File: config.mk
export PLATFORM = ihp-sg13g2
export DESIGN_NAME = seven_seg_scan_driver
export DESIGN_NICKNAME = d
export VERILOG_FILES = /design/src/rtl/seg_pkg.sv /design/src/rtl/seg_digit_decoder.sv /design/src/rtl/seven_seg_scan_driver.sv
export SDC_FILE = /design/constraint.sdc
export NUM_CORES = 1
export LEC_CHECK = 0
export BUFFER_PORTS_ARGS = -buffer_cell sg13g2_buf_2
export CAP_MARGIN = 20
export CORE_MARGIN = 35
export CORE_UTILIZATION = 45
export CTS_BUF_LIST = sg13g2_buf_8
export CTS_CLUSTER_SIZE = 8
export DETAILED_ROUTE_END_ITERATION = 8
export PLACE_DENSITY = 0.67
export REMOVE_ABC_BUFFERS = 1
export SYNTH_ARGS = -nofsm -noshare
export SYNTH_HDL_FRONTEND = slang
export SYNTH_SLANG_ARGS = --single-unit
File: constraint.sdc
create_clock -name clk -period 2.7 [get_ports clk]
set_input_delay 0.135 -clock clk [delete_from_list [all_inputs] [get_ports clk]]
set_output_delay 0.135 -clock clk [all_outputs]
set_load 0.1 [all_outputs]
File: src/rtl/seg_pkg.sv
// seg_pkg: shared seven-segment definitions; patterns are logical (1 = lit), bit order {g,f,e,d,c,b,a}.
package seg_pkg;
   typedef enum int {SEG_A = 0, SEG_B, SEG_C, SEG_D, SEG_E, SEG_F, SEG_G} seg_bit_t;
   localparam logic [6:0] SEG_0     = 7'h3F;
   localparam logic [6:0] SEG_1     = 7'h06;
   localparam logic [6:0] SEG_2     = 7'h5B;
   localparam logic [6:0] SEG_3     = 7'h4F;
   localparam logic [6:0] SEG_4     = 7'h66;
   localparam logic [6:0] SEG_5     = 7'h6D;
   localparam logic [6:0] SEG_6     = 7'h7D;
   localparam logic [6:0] SEG_7     = 7'h07;
   localparam logic [6:0] SEG_8     = 7'h7F;
   localparam logic [6:0] SEG_9     = 7'h6F;
   localparam logic [6:0] SEG_DASH  = 7'h40;
   localparam logic [6:0] SEG_BLANK = 7'h00;
endpackage

File: src/rtl/seg_digit_decoder.sv
// seg_digit_decoder: 4-bit code to logical segment pattern; non-BCD codes show a dash.
module seg_digit_decoder
   import seg_pkg::*;
(
   input  logic [3:0] code,
   output logic [6:0] seg
);
   always_comb begin
      seg = SEG_DASH;
      case (code)
         4'd0: seg = SEG_0;
         4'd1: seg = SEG_1;
         4'd2: seg = SEG_2;
         4'd3: seg = SEG_3;
         4'd4: seg = SEG_4;
         4'd5: seg = SEG_5;
         4'd6: seg = SEG_6;
         4'd7: seg = SEG_7;
         4'd8: seg = SEG_8;
         4'd9: seg = SEG_9;
         default: seg = SEG_DASH;
      endcase
   end
endmodule

File: src/rtl/seven_seg_scan_driver.sv
// seven_seg_scan_driver: time-multiplexed N-digit display scan with shadow register,
// leading-zero blanking and registered, polarity-selectable outputs.
module seven_seg_scan_driver
   import seg_pkg::*;
#(
   parameter int N_DIGITS    = 4,
   parameter int REFRESH_DIV = 100000,
   parameter bit ACTIVE_LOW  = 1
) (
   input  logic                  clk,
   input  logic                  reset,
   input  logic [4*N_DIGITS-1:0] BCD_IN,
   input  logic [N_DIGITS-1:0]   DP_IN,
   input  logic                  LOAD,
   input  logic                  BLANK_LZ,
   input  logic                  ENABLE,
   output logic [6:0]            SEG,
   output logic                  DP,
   output logic [N_DIGITS-1:0]   AN,
   output logic                  FRAME_START
);
   localparam int PW = $clog2(REFRESH_DIV);
   localparam int IW = N_DIGITS > 1 ? $clog2(N_DIGITS) : 1;
   logic [PW-1:0]         presc;
   logic [IW-1:0]         idx;
   logic [4*N_DIGITS-1:0] sh_bcd, cur_bcd;
   logic [N_DIGITS-1:0]   sh_dp, cur_dp, blank, cur_blank, an_l;
   logic [3:0]            code;
   logic [6:0]            glyph, seg_l;
   logic                  tc, wrap, run, off, dp_l;
   assign tc        = presc == PW'(REFRESH_DIV - 1);
   assign wrap      = tc && idx == IW'(N_DIGITS - 1);
   assign cur_bcd   = sh_bcd >> (4 * idx);
   assign cur_dp    = sh_dp >> idx;
   assign cur_blank = blank >> idx;
   assign code      = cur_bcd[3:0];
   // Blank runs down from the top digit while digits are zero without a DP; digit 0 never blanks.
   always_comb begin
      blank = '0;
      run   = 1'b1;
      for (int i = N_DIGITS - 1; i > 0; i--) begin
         run      = run & (sh_bcd[4*i +: 4] == 4'd0) & ~sh_dp[i];
         blank[i] = BLANK_LZ & run;
      end
   end
   seg_digit_decoder u_dec (.code(code), .seg(glyph));
   assign off   = cur_blank[0] | ~ENABLE;
   assign seg_l = off ? SEG_BLANK : glyph;
   assign dp_l  = ~off & cur_dp[0];
   assign an_l  = ENABLE ? N_DIGITS'(1) << idx : '0;
   always_ff @(posedge clk or posedge reset) begin
      if (reset) begin
         presc       <= '0;
         idx         <= '0;
         sh_bcd      <= '0;
         sh_dp       <= '0;
         FRAME_START <= 1'b0;
         SEG         <= {7{ACTIVE_LOW}};
         DP          <= ACTIVE_LOW;
         AN          <= {N_DIGITS{ACTIVE_LOW}};
      end else begin
         presc <= tc ? '0 : presc + 1'b1;
         if (tc) idx <= wrap ? '0 : idx + 1'b1;
         if (LOAD) begin
            sh_bcd <= BCD_IN;
            sh_dp  <= DP_IN;
         end
         FRAME_START <= wrap;
         SEG         <= seg_l ^ {7{ACTIVE_LOW}};
         DP          <= dp_l ^ ACTIVE_LOW;
         AN          <= an_l ^ {N_DIGITS{ACTIVE_LOW}};
      end
   end
endmodule
==> results of run 1 <==
sequential cells by signal, summed over array words and instances (netlist names):
register     count
SEG              7
DP               1
FRAME_START      1
presc           17
AN               4
idx              2
sh_dp            4
sh_bcd          16
Yosys cell counts, drive strengths merged (2+ instances only):
cell / n
and2: 4
and3: 3
mux2: 21
or2: 2
nand3: 4
xnor2: 12
nor2: 9
a21oi: 4
and4: 4
nor3: 4
xor2: 5
o21ai: 6
mux4: 5
nor4: 6
dfrbpq: 52
buf: 9
nand2: 12
inv: 22
nor2b: 6
nand4: 3
power groups by stage:
| stage | Clock (mW) | Combinational [mW] | Sequential [mW] |
|---|---|---|---|
| after detailed placement | 0 | 0.141 | 1.10 |
| after floorplan | 0 | 0.103 | 1.10 |
| final | 0.422 | 0.139 | 1.09 |
| after global placement | 0 | 0.140 | 1.10 |
| after CTS | 0.432 | 0.141 | 1.09 |
| after global routing | 0.458 | 0.150 | 1.10 |
layer usage:
metal   GRT usage  routed length, um  vias up
Metal1          -                  -      825
Metal2     0.0777               3300      643
Metal3     0.0543               3180        4
Metal4          0                 23        0
Metal5          0                  0        -
area by class of cell:
| type | instances | share of cell area |
|---|---|---|
| multi-input combinational | 115 | 0.310 |
| clock inverter | 4 | 0.00451 |
| timing repair buffer | 50 | 0.0891 |
| clock buffer | 9 | 0.0440 |
| sequential | 52 | 0.528 |
| inverter | 22 | 0.0248 |
final timing paths:
kind | cells past startpoint | startpoint | endpoint | slack, ns
worst max-delay path | 5 | presc[1] | presc[16] | 1.43
worst min-delay path | 2 | ENABLE | AN[3] | 0.14
worst max register to register | 5 | presc[1] | presc[16] | 1.43
worst min register to register | 1 | idx[1] | AN[0] | 0.26
max in group asynchronous | 5 | reset | sh_bcd[2] | 1.69
min in group asynchronous | 2 | reset | presc[13] | 0.32
worst reg2reg max path, stage by stage (launching register included):
cell and delay, ns:
sg13g2_dfrbpq_1 0.22, sg13g2_and4_1 0.20, sg13g2_and4_1 0.28, sg13g2_nand4_1 0.19
sg13g2_or2_1 0.14, sg13g2_mux2_1 0.13
through the flow:
stage               cell area (um2)   util  hold slack, ns  cells
CTS                            4830  0.527           0.126    252
detailed placement             4590  0.501           0.256    239
finish                         4830  0.527           0.137    252
global placement               4590  0.501           0.255    239
floorplan                      4160      -           0.216    189
global route                   4830  0.527           0.125    252
logic make-up after synthesis:
group,synth area share
DFF,0.596
AOI/OAI and AO/OA,0.0302
xor gates and xnor gates,0.0578
muxes,0.134
buffers and inverters,0.0531
and+or+nand+nor,0.129
==> results.txt, run 1 <==
* Status: completed
- Die extent in y: 167 um
- The congestion estimate from routability-driven global placement came to 0.511.
- Clock tree root buffer cell: sg13g2_buf_8
- After layout, the worst setup slack is 1.43 ns.
* Number of pins with negative max-slew slack in the final report: 0
- Share of total power in the clock network: 0.255
* Number of hold violations in the final report: 0
- After the first detailed-routing iteration, the DRC count stood at 60.
- Boundary pin count: 38
* Power density over the cells: 342 nW/um2
- The flow inserted 0 tap cells.
- In this run, synthesis produced a sequential element count of 52.
- Global-route wire length before repair: 9950 um
* CP Launch Type: flop
* Number of buffers created by CTS: 9
- Dividing the final minimum period by the clock period gives 0.471.
* Number of gates given a new drive strength after cts: 0
* Synth unique cells: 28
- Pin count of the biggest net entering global routing: 9
* Fill cells: 511
- The detail route stage leaves a number of antenna-violating nets equal to 0.
* Full die area: 28000 um2
- Area of the core: 9160 um2
* Number of endpoints failing setup at the final stage: 0
- Top_reg_cell synth: sg13g2_dfrbpq_1
- Sum of buffers and inverters on the critical path: 0
- Counting stages on the worst path, the most repeated cell is sg13g2_and4_1.
* Total vias in the final route: 1472
- STA classifies the critical path endpoint as a flop.
* First-pass iteration count of the detailed router: 4
* PortBufs: 37
* Number of nets in the layout: 275
- Internal Pwr Total: 1.38 mW
- Data arrival, critical path: 1.33 ns
* Vias in the first global route: 1550
* Worst ir drop on vdd: 0.00368 V
* Switching fraction of total power: 0.165
* Slowest cell on the critical path: sg13g2_and4_1
* ANT cells: 0
- Required time of the critical path: 2.76 ns
* Top-area cell type share of the netlist area: 0.596
- Hold-fix buffers at CTS: 0
- Across the run, the number of max-cap violations was 0.
- Share of power burned in registers: 0.661
- Post CTS Setup Buffer Count: 0
- Peak per-stage delay on the critical path: 0.28 ns
- Footprint of the multi-input gates: 1500 um2
- The synthesized design spends more area on one cell type than any other, namely sg13g2_dfrbpq_1.
- Max-fanout violation count: 0
- The setup path with the least slack is of type flop to flop.
* Signed area change from the synthesized netlist to the final layout: 13.0%
* Synth top area cells: sg13g2_dfrbpq_1 (60%), sg13g2_mux2_1 (8.9%), sg13g2_mux4_1 (4.5%)
- Clock tree from TritonCTS: built
- Wires add up to 6510 um.
- For this run, the register share of the synthesized area comes to 0.596.
- For this run, the number of Yosys warnings is 1.
- Residual overflow from global routing: 0
- Measured along the x axis, the die boundary spans 167 um.
- Setup repair after global routing left no endpoint under its margin.
- Dividing the detail-routed wire length by the instance count gives 25.8 um.
- Clock latency on the worst-skew pair: 0.17 ns
- Worst max-slew margin expressed relative to the limit: 0.909
* Achievable clock frequency: 0.786 GHz
- For the pin with the worst max-slew slack, the measured transition is 0.229 ns.
* Most common cell after layout, fill and taps aside: sg13g2_dfrbpq_1
* Final HPWL from detailed placement: 5090 um
* Cell chain of the critical path: and4_1, and4_1, nand4_1, or2_1, mux2_1
* Sequential Area: 2550 um2
- The clock tree synthesis step divided the H-tree into 3 levels.
- Cell Rows: 25
- For this design, the sink count on the clock tree is 52.
* Biggest fanout along the worst timing path: 8
- Each instance of the synthesized netlist takes up on average 21.6 um2.
- In the routed layout, each cell is associated on average with a via count of 5.84.
- The cell family contributing the most delay on the critical path is simple AND/OR/NAND/NOR gates.
- After layout, the design draws a total of 1.65 mW.
* Total Routing Usage GR: 0.0325
- In the final layout, the share of cells above drive strength 1 is 0.183.
- Final clock skew: 0.00367 ns
- Net switching power of the design: 0.273 mW
- After detailed routing, the number of remaining DRC violations is 0.
- For this design the static power due to leakage is 296 nW.
* Proportion of power drawn by combinational gates: 0.084
- Maximum clock path buffer count: 2
- Initial cell density of the core: 0.466
- At the placement stage, the worst setup path has a slack of 1.45 ns.
- Number of antenna violations at the first check in global routing: 0
* Class of the most critical hold timing path: input port to flop
* Clock transition time at the flip-flop clock pins of the worst setup and hold paths: 0.03 ns
* Most frequent cells in the layout: sg13g2_dfrbpq_1 (52), sg13g2_buf_2 (37), sg13g2_inv_1 (26), sg13g2_mux2_1 (21), sg13g2_buf_1 (13)
- Fin Setup TNS: 0 ns
* Netlist area before placement: 4270 um2
* Synthesized instance count: 198
- Final critical delay including setup and external delays: 1.27 ns
(Power assumes the default switching activity.)
==> run 2, diff against run 1 <==
--- a/config.mk
+++ b/config.mk
@@ -5,6 +5,7 @@
 export SDC_FILE = /design/constraint.sdc
 export NUM_CORES = 1
 export LEC_CHECK = 0
+export ABC_AREA = 1
 export BUFFER_PORTS_ARGS = -buffer_cell sg13g2_buf_2
 export CAP_MARGIN = 20
 export CORE_MARGIN = 35
@@ -12,7 +13,7 @@
 export CTS_BUF_LIST = sg13g2_buf_8
 export CTS_CLUSTER_SIZE = 8
 export DETAILED_ROUTE_END_ITERATION = 8
-export PLACE_DENSITY = 0.67
+export PLACE_DENSITY = 0.7
 export REMOVE_ABC_BUFFERS = 1
 export SYNTH_ARGS = -nofsm -noshare
 export SYNTH_HDL_FRONTEND = slang
==> constraint.sdc (replaced) <==
create_clock -name clk -period 1.15 [get_ports clk]
set_input_delay 0.0575 -clock clk [delete_from_list [all_inputs] [get_ports clk]]
set_output_delay 0.0575 -clock clk [all_outputs]
set_load 0.1 [all_outputs]
==> results.txt, run 2 <==
- The flow ran to the end, but the final reports show violations.
- Violations in the final reports: negative setup slack
- From synthesis to final layout, the design area changed by 27.1%.
* Num Clock Sinks: 52 (unchanged)
- The power density of the placed cells is 731 nW/um2 (+110%).
- The ratio of cells with drive above 1 in the final layout was 0.274 (+0.0918).
* Number of antenna violations at the first check in global routing: 0 (unchanged)
- The mapped cell area was 4200 um2 (-1.6%).
- The end-of-flow core utilization was 0.610 (+0.0831).
- The flip-flop count of the largest register, all copies and words added was 17 (unchanged).
* Violation count after the first detailed-route iteration: 51 (-15%)
- Cell Rows: 24 (-4.0%)
- Die X: 167 um (-0.47%)
- The half-perimeter wire length after detailed placement is 5710 um (+12%).
- The minimum setup slack after placement is -0.134 ns (-1.59 ns).
- Crit path kind: flop to flop
- The clock latency of the later-clocked register in the worst-skew pair is 0.17 ns (about the same).
* Syn. warnings: 1 (unchanged)
- GP Congestion: 0.502 (-1.7%)
- Biggest fanout along the worst timing path: 3 (-5)
- Leaving out fill and tap cells, the most frequent cells in the layout are sg13g2_dfrbpq_1 (48), sg13g2_buf_1 (48), sg13g2_buf_2 (46), sg13g2_inv_1 (44), sg13g2_nand2_1 (16).
* Achievable clock frequency: 0.761 GHz (-3.2%)
* Number of hold violations in the final report: 0 (unchanged)
* Global-route wire length before repair: 11000 um (+10%)
* Number of endpoints failing setup at the final stage: 8 (+8)
* Worst ir drop on vdd: 0.00794 V (+120%)
- The number of buffers inserted by port buffering came to 37 (unchanged).
- The cts-stage hold buffer count was 0 (unchanged).
- By area the synthesized netlist is led by sg13g2_dfrbpq_1 (61%), sg13g2_inv_1 (6.1%), sg13g2_mux2_1 (6.0%).
- More flip-flops sit in one register than any other, and that register is presc.
- The overall via count from detail_route came to 1772 (+20%).
- TritonCTS built the clock tree.
* CP Launch Type: flop
- Endpoint type of the worst setup path: flop
- The static leakage was 246 nW (-17%).
- The maximum count of clock buffers along a single path was 2 (unchanged).
- Detail Route Metal4 WL: 46 um (+100%)
* Residual overflow from global routing: 0 (unchanged)
* Number of H-tree branching levels: 3 (unchanged)
- Most numerous cell types in the synthesized netlist: sg13g2_dfrbpq_1 (52), sg13g2_inv_1 (47), sg13g2_nor2_1 (21)
- The number of iterations in the first detailed-routing pass was 4 (unchanged).
- The final worst-path cycle share was 1.14 (+0.672).
* Final worst slack: -0.164 ns (-1.59 ns)
- Top-area cell type share of the netlist area: 0.606 (+0.00982)
* Data arrival, critical path: 1.37 ns (+0.04 ns)
* Clock transition time at the flip-flop clock pins of the worst setup and hold paths: 0.03 ns (about the same)
* DP Cell Count: 313 (+31%)
* Vias in the first global route: 1798 (+16%)
* Leading cell type by number of instances after synthesis: sg13g2_dfrbpq_1
- Total cell area at the placement stage: 4860 um2 (+5.8%)
- The path class of the tightest hold or removal check is input port to flop.
* Wire length on Metal2: 3850 um (+17%)
- Boundary pin count: 38 (unchanged)
- The biggest area contributor in the post-synthesis netlist is sg13g2_dfrbpq_1.
* Number of synthesized register bits: 52 (unchanged)
- Registers with the highest flip-flop counts: presc x17, sh_bcd x16, SEG x7
- Fin Setup TNS: -0.778 ns (-0.778 ns)
- Top_reg_cell synth: sg13g2_dfrbpq_1
* Sequential area share after synthesis: 0.606 (+0.00982)
- The worst slew slack as a fraction of its limit is 0.910 (+0.00183).
* Number of nets in the layout: 362 (+32%)
- The number of antenna diodes is 0 (unchanged).
- Die extent in y: 167 um (-0.47%)
* Max-fanout violation count: 0 (unchanged)
- RSZ-0062 raised after global routing: true
- Total power: 3.90 mW (+140%)
* Antenna Violating Nets Remaining: 0 (unchanged)
* Fill cells: 454 (-11%)
* Initial cell density of the core: 0.480 (+0.0140)
- Routed vias/inst: 5.23 (-11%)
* Final clock skew: 0.00194 ns (-0.00173 ns)
- The number of maximum-capacitance constraint violations was 0 (unchanged).
* Synthesized instance count: 234 (+18%)
- Mean instance size in the synthesized netlist: 18.0 um2 (-17%)
- The final instance count without filler cells is 339 (+35%).
* Cell area after layout: 5340 um2 (+11%)
- The die area was 27800 um2 (-0.94%).
* Final critical delay including setup and external delays: 1.31 ns (+0.0426 ns)
* Synth unique cells: 24 (-14%)
* Metal3 routed wirelength: 3440 um (+8.1%)
* Number of buffers created by CTS: 9 (unchanged)
- The number of tap instances was 0 (unchanged).
- Total Routed Length: 7340 um (+13%)
* Required time of the critical path: 1.21 ns (-1.55 ns)
* Number of pins with negative max-slew slack in the final report: 0 (unchanged)
* Area of the core: 8750 um2 (-4.5%)
* Number of remaining DRC errors: 0 (unchanged)
- The average wire per standard cell was 21.6 um (-16%).
- The final worst hold slack is 0.0484 ns (-0.0889 ns).
- The maximum number of pins on one net before global-route repair was 9 (unchanged).
- Total Routing Usage GR: 0.0352 (+0.00276)
- Transition time at the pin with the least slew margin: 0.225 ns (-0.00458 ns)
* Clock tree root buffer cell: sg13g2_buf_8
-- run 2: cell types whose count changed after synthesis, moves of 6 or more --
cell            change
sg13g2_a22oi_1      +6
sg13g2_inv_1       +25
sg13g2_nand2_1      +6
sg13g2_mux2_1       -7
sg13g2_a21oi_1      +9
sg13g2_nor2_1      +12
-- run 2: final cells by class --
| cell class | instances | area, um2 | area share |
|---|---|---|---|
| Sequential cell | 52 | 2550 | 0.478 |
| Multi-Input combinational cell | 131 | 1470 | 0.275 |
| Timing Repair Buffer | 96 | 813 | 0.152 |
| Inverter | 47 | 269 | 0.0503 |
| Clock buffer | 9 | 212 | 0.0398 |
| Clock inverter | 4 | 21.8 | 0.00408 |
-- run 2: cells by family after synthesis --
group,share of synthesized area
xor gates and xnor gates,0.0345
and+or+nand+nor,0.161
buffers and inverters,0.0678
AOI/OAI and AO/OA,0.0699
muxes,0.0605
DFF,0.606
-- run 2: critical path, stage by stage, from the launching register on --
cell             delay, ns
sg13g2_dfrbpq_2       0.19
sg13g2_nand2_2        0.06
sg13g2_nor3_2         0.10
sg13g2_nand4_1        0.15
sg13g2_nor3_2         0.11
sg13g2_nand4_1        0.18
sg13g2_nor3_2         0.14
sg13g2_nand3_1        0.13
sg13g2_nand2_1        0.05
sg13g2_nor2b_2        0.09
-- run 2: timing repair --
action,CTS,global route
pin swaps,3,15
setup buffers,2,11
gates resized for setup,4,35
endpoints found under the setup margin,13,20
-- run 2: worst paths after layout --
path | start | end | slack, ns | cells past startpoint
min in group asynchronous | reset | presc[9] | 0.18 | 2
max in group asynchronous | reset | sh_bcd[3] | 0.59 | 4
hold reg to reg | presc[8] | presc[8] | 0.28 | 1
setup / recovery | presc[1] | presc[16] | -0.16 | 9
hold / removal | BCD_IN[4] | sh_bcd[4] | 0.05 | 3
setup reg to reg | presc[1] | presc[16] | -0.16 | 9
-- run 2: per-layer routing --
metal / GRT usage / vias up / part of all wire
Metal1: - / 1009 / -
Metal2: 0.0820 / 753 / 0.52
Metal3: 0.0610 / 10 / 0.47
Metal4: 0 / 0 / 0.0063
Metal5: 0 / - / 0
-- run 2: report_power, final --
part,internal (mW),switching (mW)
sequential,2.53,0.0320
combinational,0.121,0.223
clock,0.586,0.412
total,3.24,0.667
==> run 3, diff against run 2 <==
--- a/config.mk
+++ b/config.mk
@@ -15,6 +15,7 @@
 export DETAILED_ROUTE_END_ITERATION = 8
 export PLACE_DENSITY = 0.7
 export REMOVE_ABC_BUFFERS = 1
+export SKIP_CTS_REPAIR_TIMING = 1
 export SYNTH_ARGS = -nofsm -noshare
 export SYNTH_HDL_FRONTEND = slang
 export SYNTH_SLANG_ARGS = --single-unit
==> results.txt, run 3 (synthesis gave the netlist of run 2 again) <==
- Cell chain of the critical path: nand2_2, nor3_2, nand4_1, nor3_2, nand4_1, nor3_2, nand3_1, nand2_1, nor2b_2
* Total power: 3.91 mW (+0.15%)
* Registers with the highest flip-flop counts: presc x17, sh_bcd x16, SEG x7
- The Metal2 layer wirelength in the final routing was 3820 um (-0.70%).
- Max-fanout violation count: 0 (unchanged)
- Clock tree from TritonCTS: built
- Global-route wire length before repair: 10900 um (-0.20%)
- Number of antenna violations at the first check in global routing: 0 (unchanged)
* Final critical delay including setup and external delays: 1.31 ns (-0.00935 ns)
* Dpl ws: -0.134 ns (unchanged)
* Data arrival, critical path: 1.36 ns (about the same)
- The achievable clock frequency is 0.766 GHz (+0.72%).
* Clock latency on the worst-skew pair: 0.17 ns (about the same)
- Launching point of the worst reg2reg path: presc[1]
* Hold Path Depth: 3 (unchanged)
- Most common cell on crit path: sg13g2_nor3_2
- Peak per-stage delay on the critical path: 0.19 ns (about the same)
* Total Routed Length: 7370 um (+0.42%)
- The peak supply drop is 0.00639 V (-20%).
- Filler-free cell count of the finished design: 339 (unchanged)
- Number of remaining DRC errors: 0 (unchanged)
- Crit path kind: flop to flop
* Vias in the first global route: 1803 (+0.28%)
- Drt wl/cell: 21.7 um (+0.42%)
- PortBufs: 37 (unchanged)
- CP top delay family: simple AND/OR/NAND/NOR gates
- The worst clock skew came to 0.00203 ns (+0.0000905 ns).
* Endpoint, Worst Hold: sh_bcd[4]
- First-pass iteration count of the detailed router: 4 (unchanged)
- Full die area: 27800 um2 (unchanged)
- Highest routing layer actually used: Metal4
- The register with the most flip-flops in the final layout is presc.
* Total cell area at the placement stage: 4860 um2 (unchanged)
- The number of tap instances is 0 (unchanged).
- Pin count of the biggest net entering global routing: 9 (unchanged)
- The min-delay analysis places its worst path in the category input port to flop.
- Number of flip-flops under the largest register name: 17 (unchanged)
- The clock slew at the register clock pins of the worst setup and hold paths came to 0.03 ns (about the same).
- GP Congestion: 0.502 (unchanged)
- Violation count after the first detailed-route iteration: 56 (+9.8%)
* Violations in the final reports: negative setup slack
* Boundary pin count: 38 (unchanged)
* Worst max-slew margin expressed relative to the limit: 0.910 (unchanged)
* Number of H-tree branching levels: 3 (unchanged)
- The half-perimeter wire length after detailed placement came to 5710 um (unchanged).
- Fin crit share: 1.13 (-0.00813)
- Required time of the critical path: 1.21 ns (about the same)
- Die X: 167 um (unchanged)
- The CTS buffer count came to 9 (unchanged).
- Cell Rows: 24 (unchanged)
- The area growth from synthesis to layout is 27.2% (about the same).
* Clock tree root buffer cell: sg13g2_buf_8
* Most common cell after layout, fill and taps aside: sg13g2_dfrbpq_1
- Total Routing Usage GR: 0.0351 (-0.000104)
- Leakage dissipation: 246 nW (+0.21%)
- Antenna Violating Nets Remaining: 0 (unchanged)
* Share of final-layout standard cells stronger than drive strength 1: 0.271 (-0.00295)
* Maximum clock path buffer count: 2 (unchanged)
- Detail Route Metal4 WL: 66 um (+43%)
* Endpoint of the worst register-to-register path: presc[16]
- The number of clock sinks seen by CTS came to 52 (unchanged).
- The effective utilization at floorplan came to 0.480 (unchanged).
* Routed vias/inst: 5.25 (+0.45%)
- Power density over the cells: 731 nW/um2 (about the same)
* Number of pins with negative max-slew slack in the final report: 0 (unchanged)
- Total vias in the final route: 1780 (+0.45%)
- DP Cell Count: 313 (unchanged)
* Number of endpoints failing setup at the final stage: 8 (unchanged)
- Die extent in y: 167 um (unchanged)
- The accumulated negative setup slack is -0.729 ns (+0.0495 ns).
- Critical hold path startpoint: BCD_IN[4]
- Among all stages on the critical path, the largest delay is contributed by sg13g2_dfrbpq_2.
* # Max-Cap Violations: 0 (unchanged)
- Final worst slack: -0.155 ns (+0.00935 ns)
* Area of the core: 8750 um2 (unchanged)
* Most frequent cells in the layout: sg13g2_dfrbpq_1 (48), sg13g2_buf_1 (47), sg13g2_inv_1 (46), sg13g2_buf_2 (46), sg13g2_nand2_1 (16)
* Endpoint type of the worst setup path: flop
- Sum of buffers and inverters on the critical path: 0 (unchanged)
- The worst setup path is launched from a flop.
* Status: finished, violations left
* Cell area after layout: 5340 um2 (about the same)
- Number of nets in the layout: 362 (unchanged)
- The transition time of the tightest slew-check pin was 0.225 ns (unchanged).
* Biggest fanout along the worst timing path: 3 (unchanged)
- The hold violation total from the final report was 0 (unchanged).
- The routed wire length on Metal3 is 3480 um (+1.1%).
- The depth of the worst register-to-register path was 9 (unchanged).
* ANT cells: 0 (unchanged)
* RSZ-0062 raised after global routing: true
- The overflow left after global routing was 0 (unchanged).
- The register-to-register setup slack is -0.16 ns (about the same).
## run 3: changes by cell type in the layout (fill, tap and decap cells not counted)
cell and change:
sg13g2_buf_1 -1, sg13g2_inv_1 +2, sg13g2_buf_4 +1, sg13g2_inv_2 -2
## run 3: power breakdown
part	internal, mW	total, mW	switching (mW)
Combinational	0.125	0.348	0.224
Sequential	2.53	2.56	0.0321
Clock	0.586	0.999	0.413
## run 3: final cells by class
| class | count | area [um2] |
|---|---|---|
| fill | 451 | 3410 |
| sequential | 52 | 2550 |
| multi-input combinational | 131 | 1470 |
| timing repair buffer | 96 | 820 |
| inverter | 47 | 265 |
| clock buffer | 9 | 212 |
| clock inverter | 4 | 21.8 |
## run 3: worst reg2reg max path, stage delays in order (launching register included)
cell and delay [ns]:
sg13g2_dfrbpq_2 0.19, sg13g2_nand2_2 0.06, sg13g2_nor3_2 0.10, sg13g2_nand4_1 0.15, sg13g2_nor3_2 0.11, sg13g2_nand4_1 0.17
sg13g2_nor3_2 0.14, sg13g2_nand3_1 0.13, sg13g2_nand2_1 0.05, sg13g2_nor2b_2 0.09
## run 3: per-stage QoR
| step | hold slack, ns | utilization |
|---|---|---|
| 2_1_floorplan | 0.138 | - |
| 3_3_place_gp | 0.223 | 0.556 |
| 3_5_place_dp | 0.226 | 0.556 |
| 4_1_cts | 0.0365 | 0.582 |
| 5_1_grt | 0.0360 | 0.610 |
| 6_report | 0.0479 | 0.610 |
## run 3: how the worst max path moves through the flow
stage	depth (start not counted)	slack, ns	end	startpoint
5_1_grt	9	-0.29	presc[16]	presc[1]
4_1_cts	9	-0.15	presc[16]	presc[1]
3_5_place_dp	9	-0.13	presc[16]	presc[1]
2_1_floorplan	9	-0.27	presc[16]	presc[0]
6_report	9	-0.16	presc[16]	presc[1]
3_3_place_gp	9	-0.06	presc[16]	presc[2]
## run 3: layer usage
metal | up-vias | track usage
Metal5 | - | 0
Metal4 | 0 | 0
Metal3 | 13 | 0.0613
Metal2 | 759 | 0.0810
Metal1 | 1008 | -
